## config.mk

```make
export PLATFORM = asap7
export DESIGN_NAME = mem_port_arbiter
export DESIGN_NICKNAME = d
export VERILOG_FILES = /design/src/rtl/mem_port_arbiter.sv
export SDC_FILE = /design/constraint.sdc
export NUM_CORES = 1
export LEC_CHECK = 0
export ABC_CLOCK_PERIOD_IN_PS = 755
export BUFFER_PORTS_ARGS = -buffer_cell BUFx2_ASAP7_75t_R
export CAP_MARGIN = 25
export CORE_MARGIN = 1
export CORE_UTILIZATION = 39
export CORNER = WC
export DETAILED_ROUTE_END_ITERATION = 12
export PLACE_DENSITY = 0.93
export SETUP_SLACK_MARGIN = 30.0
export SYNTH_ARGS = -nofsm -noshare
export SYNTH_HDL_FRONTEND = slang
export SYNTH_SLANG_ARGS = --single-unit
```

## constraint.sdc

```tcl
# times in ps, capacitances in fF
create_clock -name clk -period 755 [get_ports clk]
set_clock_uncertainty 20 [all_clocks]
set_input_delay 75.5 -clock clk [delete_from_list [all_inputs] [get_ports clk]]
set_output_delay 75.5 -clock clk [all_outputs]
set_load 10 [all_outputs]
```

## src/rtl/mem_port_arbiter.sv

```systemverilog
// Two-port arbiter for the unified instruction/data memory: cpu (port 0) and
// loader/debug (port 1), with round-robin ties, burst cap and read-return routing.
module mem_port_arbiter #(
  parameter int addrWidth = 8,
  parameter int dataWidth = 16,
  parameter int maxBurst  = 8
) (
  input  logic                 clk,
  input  logic                 reset,
  input  logic                 cpuReq,
  input  logic                 cpuWe,
  input  logic [addrWidth-1:0] cpuAddr,
  input  logic [dataWidth-1:0] cpuWdata,
  output logic                 cpuGnt,
  output logic                 cpuRvalid,
  output logic [dataWidth-1:0] cpuRdata,
  input  logic                 ldrReq,
  input  logic                 ldrWe,
  input  logic [addrWidth-1:0] ldrAddr,
  input  logic [dataWidth-1:0] ldrWdata,
  output logic                 ldrGnt,
  output logic                 ldrRvalid,
  output logic [dataWidth-1:0] ldrRdata,
  output logic [addrWidth-1:0] memAddr,
  output logic [dataWidth-1:0] memWdata,
  output logic                 memRead,
  output logic                 memWrite,
  input  logic [dataWidth-1:0] memRdata
);

  localparam int CntW = $clog2(maxBurst);
  localparam logic [CntW-1:0] CntMax = CntW'(maxBurst - 1);

  typedef enum logic [1:0] {
    IDLE    = 2'd0,
    OWN_CPU = 2'd1,
    OWN_LDR = 2'd2
  } state_t;

  state_t          state_q, state_d;
  logic [CntW-1:0] burst_cnt_q, burst_cnt_d;
  logic            last_owner_q, last_owner_d;
  logic            rd_pending_q, rd_pending_d;
  logic            rd_port_q, rd_port_d;

  // Grants and read returns are masked while reset is held so nothing leaks out
  // in the cycle reset is first sampled.
  always_comb begin
    cpuGnt    = reset & (state_q == OWN_CPU) & cpuReq;
    ldrGnt    = reset & (state_q == OWN_LDR) & ldrReq;
    memRead   = (cpuGnt & ~cpuWe) | (ldrGnt & ~ldrWe);
    memWrite  = (cpuGnt & cpuWe) | (ldrGnt & ldrWe);
    memAddr   = '0;
    memWdata  = '0;
    if (cpuGnt) begin
      memAddr  = cpuAddr;
      memWdata = cpuWdata;
    end else if (ldrGnt) begin
      memAddr  = ldrAddr;
      memWdata = ldrWdata;
    end
    cpuRvalid = reset & rd_pending_q & ~rd_port_q;
    ldrRvalid = reset & rd_pending_q & rd_port_q;
    cpuRdata  = cpuRvalid ? memRdata : '0;
    ldrRdata  = ldrRvalid ? memRdata : '0;
  end

  always_comb begin
    state_d      = state_q;
    burst_cnt_d  = burst_cnt_q;
    last_owner_d = last_owner_q;
    rd_pending_d = memRead;
    rd_port_d    = ldrGnt;
    case (state_q)
      IDLE: begin
        if (cpuReq && ldrReq) begin
          state_d = last_owner_q ? OWN_CPU : OWN_LDR;
        end else if (cpuReq) begin
          state_d = OWN_CPU;
        end else if (ldrReq) begin
          state_d = OWN_LDR;
        end
      end
      OWN_CPU: begin
        if (!cpuReq || (ldrReq && burst_cnt_q == CntMax)) begin
          state_d      = ldrReq ? OWN_LDR : IDLE;
          last_owner_d = 1'b0;
          burst_cnt_d  = '0;
        end else if (ldrReq) begin
          burst_cnt_d = burst_cnt_q + 1'b1;
        end else begin
          burst_cnt_d = '0;
        end
      end
      OWN_LDR: begin
        if (!ldrReq || (cpuReq && burst_cnt_q == CntMax)) begin
          state_d      = cpuReq ? OWN_CPU : IDLE;
          last_owner_d = 1'b1;
          burst_cnt_d  = '0;
        end else if (cpuReq) begin
          burst_cnt_d = burst_cnt_q + 1'b1;
        end else begin
          burst_cnt_d = '0;
        end
      end
      default: begin
        state_d     = IDLE;
        burst_cnt_d = '0;
      end
    endcase
  end

  always_ff @(posedge clk) begin
    if (!reset) begin
      state_q      <= IDLE;
      burst_cnt_q  <= '0;
      last_owner_q <= 1'b1;
      rd_pending_q <= 1'b0;
      rd_port_q    <= 1'b0;
    end else begin
      state_q      <= state_d;
      burst_cnt_q  <= burst_cnt_d;
      last_owner_q <= last_owner_d;
      rd_pending_q <= rd_pending_d;
      rd_port_q    <= rd_port_d;
    end
  end

endmodule
```

# Word-level counts from Yosys, hierarchy flattened
# Index checks and enable logic that the tools add are counted.
[op_classes]
reduce_logical = 11
mux = 23
n_eq_ne = 6
bitwise_logic = 16
n_addsub = 1
[op_table]
columns = ["operator", "n"]
rows = [
  ["two-way mux 16 bit", 4],
  ["two-way mux 8 bit", 2],
  ["two-way mux 2 bit", 7],
  ["two-way mux 3 bit", 4],
  ["AND 1 bit", 11],
  ["case mux 3 bit (3 select lines)", 1],
  ["case mux 2 bit (3 select lines)", 1],
  ["AND reduction 3 bit", 2],
  ["!= test 2 x 1 -> 1 bit (second input constant)", 2],
  ["!= test 4 bit (second input constant)", 1],
  ["adder 3 x 1 -> 3 bit (second input constant)", 1],
  ["== test 3 bit (second input constant)", 1],
  ["logical AND 1 bit", 3],
  ["two-way mux 1 bit", 3],
  ["NOT 1 bit", 3],
  ["== test 2 x 1 -> 1 bit (second input constant)", 1],
  ["== test 2 bit (second input constant)", 1],
  ["logical NOT 1 bit", 2],
  ["logical NOT 2 bit", 1],
  ["logical OR 1 bit", 2],
  ["bitwise OR 1 bit", 2],
  ["case mux 1 bit (2 select lines)", 1],
  ["nonzero test 2 bit", 1],
]
[word_totals]
output_inout_bits = 62
in_bits = 70
wordCells = 62
reg_bits = 8

# Depth between registers and ports, before layout
# Gate-level depths: netlist of run 1.
[logic_depth]
depth_word = 5
depth_mapped = 7

# Worst setup path before layout of run 1
# OpenSTA, ideal clock, no wires.
[synth_path]
kind = "flip-flop to output port"
from = "reg state_q[0]"
to = "out memAddr[0]"
arrival_time_ps = 354.4
setup_slack_ps = 305.1
path_buffers = 3
path_stages_with_launch = 8
required_ps = 659.5
path_cell_list = "DFFHQNx1 BUFx6f INVx2 AND2x4 AND3x1 BUFx3 BUFx4f AO22x2"
[synth_lines]
columns = ["element", "line", "source"]
rows = [
  ["start: declaration", "40", "state_t state_q, state_d;"],
  ["start signal: assignment", "121", "state_q <= state_d;"],
  ["== test 2 x 1 -> 1 bit", "49", "cpuGnt = reset & (state_q == OWN_CPU) & cpuReq;"],
  ["AND 1 bit (2 in a row)", "49", ""],
  ["named net cpuGnt", "14", "output logic cpuGnt,"],
  ["two-way mux 8 bit", "55", "if (cpuGnt) begin"],
  ["end: declaration", "24", "output logic [addrWidth-1:0] memAddr,"],
]
# The timed path passes the listed nets, and every way through them passes these cells.

# Final worst setup path of run 1
[layout_path]
from = "reg state_q[0]"
to = "out memWdata[8]"
[layout_between]
elab_chain_len = 5
[layout_lines]
columns = ["element", "line", "source"]
rows = [
  ["== test 2 bit", "50", "ldrGnt = reset & (state_q == OWN_LDR) & ldrReq;"],
  ["AND 1 bit (2 in a row)", "50", ""],
  ["two-way mux 16 bit", "58", "end else if (ldrGnt) begin"],
  ["two-way mux 16 bit *", "55", ""],
  ["end: declaration", "25", "output logic [dataWidth-1:0] memWdata,"],
]
# Mark *: on every way between the ends. The rest lies on a longest branch, timed or not.

==> results of run 1 <==
## final timing paths
check                             from  depth (start not counted)                   endpoint
min                             ldrReq                          2       rd_port_q$_SDFF_PN0_
min reg2reg  last_owner_q$_SDFFE_PN1P_                          2  last_owner_q$_SDFFE_PN1P_
max            state_q[0]$_SDFFE_PN0P_                          5                memWdata[8]
max reg2reg    state_q[0]$_SDFFE_PN0P_                          4    rd_pending_q$_SDFF_PN0_
## synthesized netlist by cell type, drive strengths merged
cell type	instances	area, µm²
OR3	2	0.1750
NAND3	1	0.1604
AO22	27	3.820
DFFHQN	8	2.333
AO32	1	0.1166
OA21	2	0.2041
AND4	1	0.1021
OA211	4	0.4666
AND3	7	0.6124
XOR2	1	0.1604
AOI21	1	0.1166
AND2	36	3.208
INV	12	0.5395
AO221	1	0.1458
NOR3	1	0.1604
BUF	13	1.429
AO211	1	0.2333
NOR2	3	0.2624
NAND2	4	0.3499
AO21	5	0.4374
## through the flow
stage                     instances  cell area (µm²)  total power, mW  worst slack, ps  hold WS [ps]
after global routing            296            24.65          0.04183            104.2         39.84
after global placement          293            24.44          0.03423            198.2         93.98
after detailed placement        293            24.44          0.03445            191.6         96.56
after CTS                       296            24.65          0.04066            126.0         40.09
after floorplan                 131            15.03          0.02795            305.1         58.36
final                           296            24.65          0.04056            122.0         40.82
## logic make-up after synthesis
family                 Yosys count
AND/OR/NAND/NOR                 55
AO/OA/AOI/OAI                   42
buffers and inverters           25
flip-flops                       8
XOR/XNOR                         1
## power groups by stage
stage | clock (mW) | sequential (mW) | combinational [mW]
after detailed placement | 0 | 0.0124 | 0.0220
after floorplan | 0 | 0.0115 | 0.0164
after global routing | 0.00694 | 0.0122 | 0.0227
after CTS | 0.00648 | 0.0122 | 0.0220
after global placement | 0 | 0.0125 | 0.0218
final | 0.00641 | 0.0122 | 0.0220
## sequential cells by signal, indices dropped and copies added (netlist names)
register / count
rd_port_q: 1
state_q: 2
burst_cnt_q: 3
rd_pending_q: 1
last_owner_q: 1
## cell type report
type / instances / area (µm²) / area share
flip-flops and latches: 8 / 2.333 / 0.09462
well taps: 44 / 1.283 / 0.05204
clock buffers: 3 / 0.2187 / 0.008870
inverters: 12 / 0.5395 / 0.02188
multi-input cells: 98 / 10.73 / 0.4352
repair buffers: 131 / 9.550 / 0.3873
## per-layer routing
metal,vias to the layer above,GRT usage
M1,701,-
M2,824,0.1866
M3,187,0.1578
M4,74,0.04975
M5,0,0.06572
M6,0,0
M7,-,0
==> results.md, run 1 <==
* Outcome: finished, final reports clean
* Fillers at 187
* Port bufs at 131
* Max-slew headroom at 0.2105
* Area grow syn2layout at 64.02%
* Final Core Density at 0.6742
* Crit-path cells: INVx2 > NOR2x1 > AND3x1 > AO22x2 > BUFx2
* Clock transition at path regs at 25 ps
* Vias per std cell at 6.034
* Leakage at 412.2 nW
* Min Tclk post-route at 633.0 ps
* Worst-skew pair later-pin latency at 56 ps
* Max FO, Critical Path at 28
* Post-synthesis adder-cell area fraction at 0
* Crit path required time at 660 ps
* Int Power at 0.02339 mW
* Die area at 67.37 µm²
* Sw frac at 0.4133
* CP endpoint kind: output port
* Post-synthesis xor/xnor area fraction at 0.01067
* TritonCTS buffer count at 3
* Largest net degree at the start of global routing at 29
* Startpoint types: flip-flop
* Post-CTS Setup Bufs at 0
* N_diodes at 0
* Core area at 36.57 µm²
* Commonest non-fill, non-tap cell in the layout: BUFx2
* R2R setup slack at 295 ps
* H-tree Lvls at 1
* Switching power at 0.01676 mW
* M3 Wirelength at 208 µm
* PwrDens at 1645 nW/µm²
* Crit-path leading delay family: simple AND/OR/NAND/NOR gates
* Num ports at 132
* Worst Path Buf+Inv at 2
* Post-DRT Antenna Nets at 0
* Synth cell types at 27
* Syn Nets at 201
* Final slew viol count at 0
* Main combinational cell family by area after synthesis: compound AO/OA/AOI/OAI gates
* Die Span X at 8.208 µm
* DRT Pass-1 Iters at 3
* CTS resizes at 0
* Sum of negative setup slack at 0 ps
* Post-DP HPWL at 474.1 µm
* Routed length on M2 at 166 µm
* Count of hold-fix buffers inserted at cts at 0
* WS Path Type: flip-flop to output port
* Row cnt at 22
* Max cap viols at 0
* Unrepaired setup endpoints after global routing: false
* # clock sinks at 8
* Critical Path Slowest Stage Cell: AND3x1
* Sequential share of power at 0.300
* Commonest non-fill, non-tap cells in the layout: BUFx2, AND2x2, AO22x2, INVx1
* WL/cell at 1.797 µm
* Avg Inst Size Synth at 0.1147 µm²
* Register area share after synthesis at 0.1552
* DR iter-0 viols at 21
* Die Y at 8.208 µm
* Worst path arrival time at 538 ps
* Endpoints failing setup at 0
* Share of cells above drive strength 1 at 0.7857
* Remaining Overflow, GRT at 0
* Clock power share at 0.158
* Routed wire length at 532 µm
* CTS tree: built
* Combinational power share at 0.542
* Via count at 1786
* GRT Total Usage at 0.09212
* Yosys warning count at 1
* HP Class: primary input to flip-flop
* Compound-Gate Fraction of Synth Area at 0.3686
* Clock Tree Buf Depth at 2
* Drt drc at 0
* Initial core utilization at 0.4111
* Max Freq at 1580 MHz
* Global placement routability congestion at 0.5373
* Simple-gate portion of the synthesized area at 0.3346
* Flops & latches, synth at 8
* Root buffer cell: BUFx2
* Cells after synthesis at 131
* Vias in the first global route at 1717
* Routed wl M4 at 87 µm
* Slowest stage delay, CP at 147 ps
* Cell area after synthesis at 15.03 µm²
* Worst Tran Pin Value at 252.6 ps
* Peak supply drop at 0.5378 mV
* First-pass GRT wire length at 791 µm
* Fin. Hold Viols at 0
* Final worst-path cycle share at 0.8384
* Highest metal used: M5
* Final #Nets at 324
No activity file was read; power rests on OpenSTA's default activity.
==> run 2: changes to the inputs <==
--- a/config.mk
+++ b/config.mk
@@ -5,14 +5,14 @@
 export SDC_FILE = /design/constraint.sdc
 export NUM_CORES = 1
 export LEC_CHECK = 0
-export ABC_CLOCK_PERIOD_IN_PS = 755
+export ABC_CLOCK_PERIOD_IN_PS = 610
 export BUFFER_PORTS_ARGS = -buffer_cell BUFx2_ASAP7_75t_R
 export CAP_MARGIN = 25
 export CORE_MARGIN = 1
-export CORE_UTILIZATION = 39
+export CORE_UTILIZATION = 37
 export CORNER = WC
 export DETAILED_ROUTE_END_ITERATION = 12
-export PLACE_DENSITY = 0.93
+export PLACE_DENSITY = 0.89
 export SETUP_SLACK_MARGIN = 30.0
 export SYNTH_ARGS = -nofsm -noshare
 export SYNTH_HDL_FRONTEND = slang
==> constraint.sdc (replaced) <==
# times in ps, capacitances in fF
create_clock -name clk -period 610 [get_ports clk]
set_clock_uncertainty 20 [all_clocks]
set_input_delay 61 -clock clk [delete_from_list [all_inputs] [get_ports clk]]
set_output_delay 61 -clock clk [all_outputs]
set_load 10 [all_outputs]
==> run 2 against run 1 <==
Wire length fell by 0.38%. Combinational power up 23%. Design area increased by 0.89%. Utilization fell by 4.0 points. Highest routed layer unchanged. Critical path type unchanged. Final cell count is 1.4% higher. Count of clock-buffer cells in the layout stayed put. Critical path depth increased by 1. Sequential share of layout area shrank 0.083 points.
==> results.md, run 2 (synthesis gave the netlist of run 1 again) <==
* Worst Setup EP: memWdata[3]
* Crit path launch: state_q[0]$_SDFFE_PN0P_
* Max reg flops at 3
* Largest net degree at the start of global routing at 29
* Worst Path Buf+Inv at 3
* Commonest non-fill, non-tap cell in the layout: BUFx2
* Die area at 70.11 µm²
* Worst Tran Pin Value at 159.7 ps
* Max-slew headroom at 0.5009
* Endpoints failing setup at 0
* Root buffer cell: BUFx2
* WL/cell at 1.767 µm
* Port bufs at 131
* Cells on worst reg2reg path at 5
* Crit-path leading delay family: buffers and inverters
* Vias in the first global route at 1763
* Core area at 39.23 µm²
* Clock transition at path regs at 23 ps
* Initial core utilization at 0.3831
* Startpoint types: flip-flop
* Global placement routability congestion at 0.6057
* Sequential share of power at 0.302
* Sum of negative setup slack at 0 ps
* Int Power at 0.02894 mW
* Worst r2r dst: rd_pending_q$_SDFF_PN0_
* Max cap viols at 0
* Largest Register: burst_cnt_q
* Worst-skew pair later-pin latency at 54 ps
* R2r startpoint: state_q[0]$_SDFFE_PN0P_
* DRT Pass-1 Iters at 4
* Vias per std cell at 5.973
* Max Freq at 1769 MHz
* Min Tclk post-route at 565.2 ps
* Die Span X at 8.373 µm
* Row cnt at 23
* Combinational power share at 0.543
* Final #Nets at 326
* R2R setup slack at 202 ps
* # clock sinks at 8
* DR iter-0 viols at 44
* Commonest non-fill, non-tap cells in the layout: BUFx2, AND2x2, AO22x2, INVx1
* Drt drc at 0
* TritonCTS buffer count at 3
* Most used cell, CP: BUFx2
* H-tree Lvls at 1
* Sw frac at 0.4122
* CP endpoint kind: output port
* N_diodes at 0
* Crit path required time at 529 ps
* Post-DRT Antenna Nets at 0
* Post-DP HPWL at 462.5 µm
* Die Y at 8.373 µm
* Fillers at 195
* Unrepaired setup endpoints after global routing: false
* Area grow syn2layout at 65.47%
* Worst path arrival time at 484 ps
* Routed wire length at 530 µm
* Setup WS pre-CTS at 101.3 ps
* Outcome: finished, final reports clean
* HP Class: primary input to flip-flop
* Final worst-path cycle share at 0.9266
* Critical Path Slowest Stage Cell: DFFHQNx1
* Post-Layout Inst Area at 24.87 µm²
* CP Depth at 6
* Num ports at 132
* Fin. Hold Viols at 0
* Switching power at 0.02059 mW
* CTS tree: built
* Max FO, Critical Path at 28
* Share of cells above drive strength 1 at 0.7874
* Via count at 1792
* Slowest stage delay, CP at 120 ps
* Leakage at 417.4 nW
* Final Core Density at 0.6340
* Largest registers: burst_cnt_q: 3 flops, state_q: 2 flops
* Post-CTS Setup Bufs at 0
* WS Path Type: flip-flop to output port
* Remaining Overflow, GRT at 0
* Clock Tree Buf Depth at 2
* PwrDens at 2008 nW/µm²
* Peak supply drop at 0.7128 mV
* First-pass GRT wire length at 795 µm
* Crit-path cells: INVx2 > AND2x4 > AND3x1 > BUFx2 > AO22x2 > BUFx2
* Final slew viol count at 0
* Final Worst Setup Slack at 44.77 ps
* Placed instance area at 24.64 µm²
* Clock power share at 0.156
* GRT Total Usage at 0.08857
-- run 2: how the worst min path moves through the flow --
stage	startpoint	to	slack, ps	depth (start not counted)
2_1_floorplan	ldrReq	rd_port_q$_SDFF_PN0_	44	1
3_3_place_gp	ldrReq	rd_port_q$_SDFF_PN0_	87	2
3_5_place_dp	ldrReq	rd_port_q$_SDFF_PN0_	87	2
4_1_cts	ldrReq	rd_port_q$_SDFF_PN0_	25	2
5_1_grt	ldrReq	rd_port_q$_SDFF_PN0_	25	2
6_report	ldrReq	rd_port_q$_SDFF_PN0_	27	2
-- run 2: cell type report --
type | count | area, µm² | area share
multi-input combinational | 98 | 10.73 | 0.4314
timing repair buffer | 133 | 9.710 | 0.3904
inverter | 12 | 0.5395 | 0.02169
tap | 46 | 1.341 | 0.05393
clock buffer | 3 | 0.2187 | 0.008792
sequential | 8 | 2.333 | 0.09379
-- run 2: through the flow --
stage / total power [mW] / std cells / hold WS (ps)
global route: 0.05155 / 300 / 25.31
global placement: 0.04230 / 297 / 87.41
floorplan: 0.03453 / 131 / 43.86
finish: 0.04995 / 300 / 26.50
detailed placement: 0.04256 / 297 / 87.40
CTS: 0.05012 / 300 / 25.32
-- run 2: routing by layer --
layer | GRT usage | wire length, µm | vias to the layer above
M1 | - | - | 705
M2 | 0.1802 | 172 | 838
M3 | 0.1631 | 203 | 173
M4 | 0.04900 | 85 | 76
M5 | 0.04511 | 69 | 0
M6 | 0 | 0 | 0
M7 | 0 | 0 | -
-- run 2: power groups by stage --
stage	Combinational, mW	Clock (mW)	Sequential [mW]
after detailed placement	0.0271	0	0.0155
final	0.0271	0.00777	0.0151
after global routing	0.0281	0.00837	0.0151
after CTS	0.0271	0.00793	0.0150
after global placement	0.0269	0	0.0154
after floorplan	0.0203	0	0.0142
-- run 2: timing repair --
action	CTS	global route
setup endpoints to repair	0	26
hold buffers	0	0
gates resized for setup	0	1
==> run 3: changes to the inputs <==
--- a/config.mk
+++ b/config.mk
@@ -8,11 +8,13 @@
 export ABC_CLOCK_PERIOD_IN_PS = 610
 export BUFFER_PORTS_ARGS = -buffer_cell BUFx2_ASAP7_75t_R
 export CAP_MARGIN = 25
+export CELL_PAD_IN_SITES_DETAIL_PLACEMENT = 1
+export CELL_PAD_IN_SITES_GLOBAL_PLACEMENT = 1
 export CORE_MARGIN = 1
-export CORE_UTILIZATION = 37
+export CORE_UTILIZATION = 24
 export CORNER = WC
 export DETAILED_ROUTE_END_ITERATION = 12
-export PLACE_DENSITY = 0.89
+export PLACE_DENSITY = 0.88
 export SETUP_SLACK_MARGIN = 30.0
 export SYNTH_ARGS = -nofsm -noshare
 export SYNTH_HDL_FRONTEND = slang
==> run 3 against run 2 <==
Combinational power barely moved. Register-to-register slack improved by 2 ps. Die area rose by 40%. Via count fell by 2.2%. Worst hold slack improved by 0.21 ps. Non-clock buffer count did not move. Sequential power barely moved. Wire length rose by 4.7%. Critical endpoint is now memAddr[7]. Largest power group unchanged.
==> results.md, run 3 (synthesis gave the netlist of run 1 again) <==
* Die area at 98.29 µm²
* N_diodes at 0
* Drt drc at 0
* Max cap viols at 0
* Cells on worst reg2reg path at 5
* Endpoints failing setup at 0
* M3 Track Usage GR at 0.1254
* Root buffer cell: BUFx2
* CP endpoint kind: output port
* Worst-skew pair later-pin latency at 55 ps
* Count of hold-fix buffers inserted at cts at 0
* Placed instance area at 24.99 µm²
* Outcome: finished, final reports clean
* Worst Tran Pin Value at 161.3 ps
* Initial core utilization at 0.2435
* Max reg flops at 3
* Fillers at 452
* Num ports at 132
* Largest registers: burst_cnt_q: 3 flops, state_q: 2 flops
* Routed wire length at 555 µm
* Via count at 1752
* Busiest grt layer: M2
* WL/cell at 1.779 µm
* Max Freq at 1778 MHz
* Row cnt at 29
* Max-slew headroom at 0.4960
* Vias per std cell at 5.615
* Leakage at 417.4 nW
* Global routing usage on M4 at 0.03184
* Commonest non-fill, non-tap cell in the layout: BUFx2
* Sum of negative setup slack at 0 ps
* Final worst-path cycle share at 0.9220
* Largest Register: burst_cnt_q
* Peak supply drop at 0.5231 mV
* Fin. Hold Viols at 0
* Post-Layout Inst Area at 25.22 µm²
* Sequential cell area at 2.333 µm²
* Post-DRT Antenna Nets at 0
* Global placement routability congestion at 0.5213
* Min Tclk post-route at 562.4 ps
* DR iter-0 viols at 40
* PwrDens at 1985 nW/µm²
* CTS resizes at 0
* Commonest non-fill, non-tap cells in the layout: BUFx2, AND2x2, AO22x2, INVx1
* First-pass GRT wire length at 848 µm
* TritonCTS buffer count at 3
* Largest net degree at the start of global routing at 29
* # clock sinks at 8
* Hold slack at 26.71 ps
* Port bufs at 131
* Share of cells above drive strength 1 at 0.7874
* Crit path required time at 529 ps
* Hold Crit Depth at 3
* Post-DP HPWL at 489.4 µm
* CTS tree: built
* Grt M2 use at 0.1318
* HP Class: primary input to flip-flop
* Core area at 61.73 µm²
* Die Span X at 9.914 µm
* GRT Total Usage at 0.06543
* Startpoint types: flip-flop
* DRT Pass-1 Iters at 3
* Max FO, Critical Path at 28
* Unrepaired setup endpoints after global routing: false
* Post-CTS Setup Bufs at 0
* Clock Tree Buf Depth at 2
* Area grow syn2layout at 67.80%
* H-tree Lvls at 1
* WS Path Type: flip-flop to output port
* Die Y at 9.914 µm
* Clock transition at path regs at 24 ps
* Vias in the first global route at 1786
* Remaining Overflow, GRT at 0
* Final slew viol count at 0
* Worst path arrival time at 481 ps
* Final #Nets at 326
* Multi-input combinational cell area at 10.73 µm²
* Pwr Total at 0.05007 mW
-- run 3: cell counts in the layout (fill, tap and decap cells not counted) --
Identical to the previous run, type by type.
-- run 3: path summary, 6_finish.rpt --
check | slack, ps | startpoint | to
worst max-delay path | 48 | state_q[0]$_SDFFE_PN0P_ | memAddr[7]
worst min register to register | 95 | last_owner_q$_SDFFE_PN1P_ | last_owner_q$_SDFFE_PN1P_
worst min-delay path | 27 | cpuWe | rd_pending_q$_SDFF_PN0_
worst max register to register | 204 | state_q[0]$_SDFFE_PN0P_ | rd_pending_q$_SDFF_PN0_
-- run 3: final cells by class --
type,instances,area share
tap,58,0.06705
multi-input combinational,98,0.4254
clock buffer,3,0.008671
inverter,12,0.02139
sequential,8,0.09249
timing repair buffer,133,0.3850
-- run 3: metrics by stage --
stage	worst slack, ps	util	instances
2_1_floorplan	174.6	-	131
3_3_place_gp	109.2	0.4048	309
3_5_place_dp	102.1	0.4048	309
4_1_cts	35.25	0.4084	312
5_1_grt	30.14	0.4086	312
6_report	47.58	0.4086	312
-- run 3: power by group --
group	leakage [nW]	internal (mW)	switching, mW
Clock	2.83	0.00390	0.00389
Combinational	393	0.0116	0.0153
Sequential	21.6	0.0135	0.00156
Total	417	0.0289	0.0207
-- run 3: metal layers --
metal,vias to the layer above,wire length [µm]
M7,-,0
M3,148,232
M4,66,70
M5,0,60
M6,0,0
M2,833,191
M1,705,-
-- run 3: critical path, stage by stage (launching register included) --
cell and delay (ps):
DFFHQNx1 118, INVx2 39, AND2x4 39, AND3x1 36, BUFx2 78, AO22x1 53, BUFx2 60
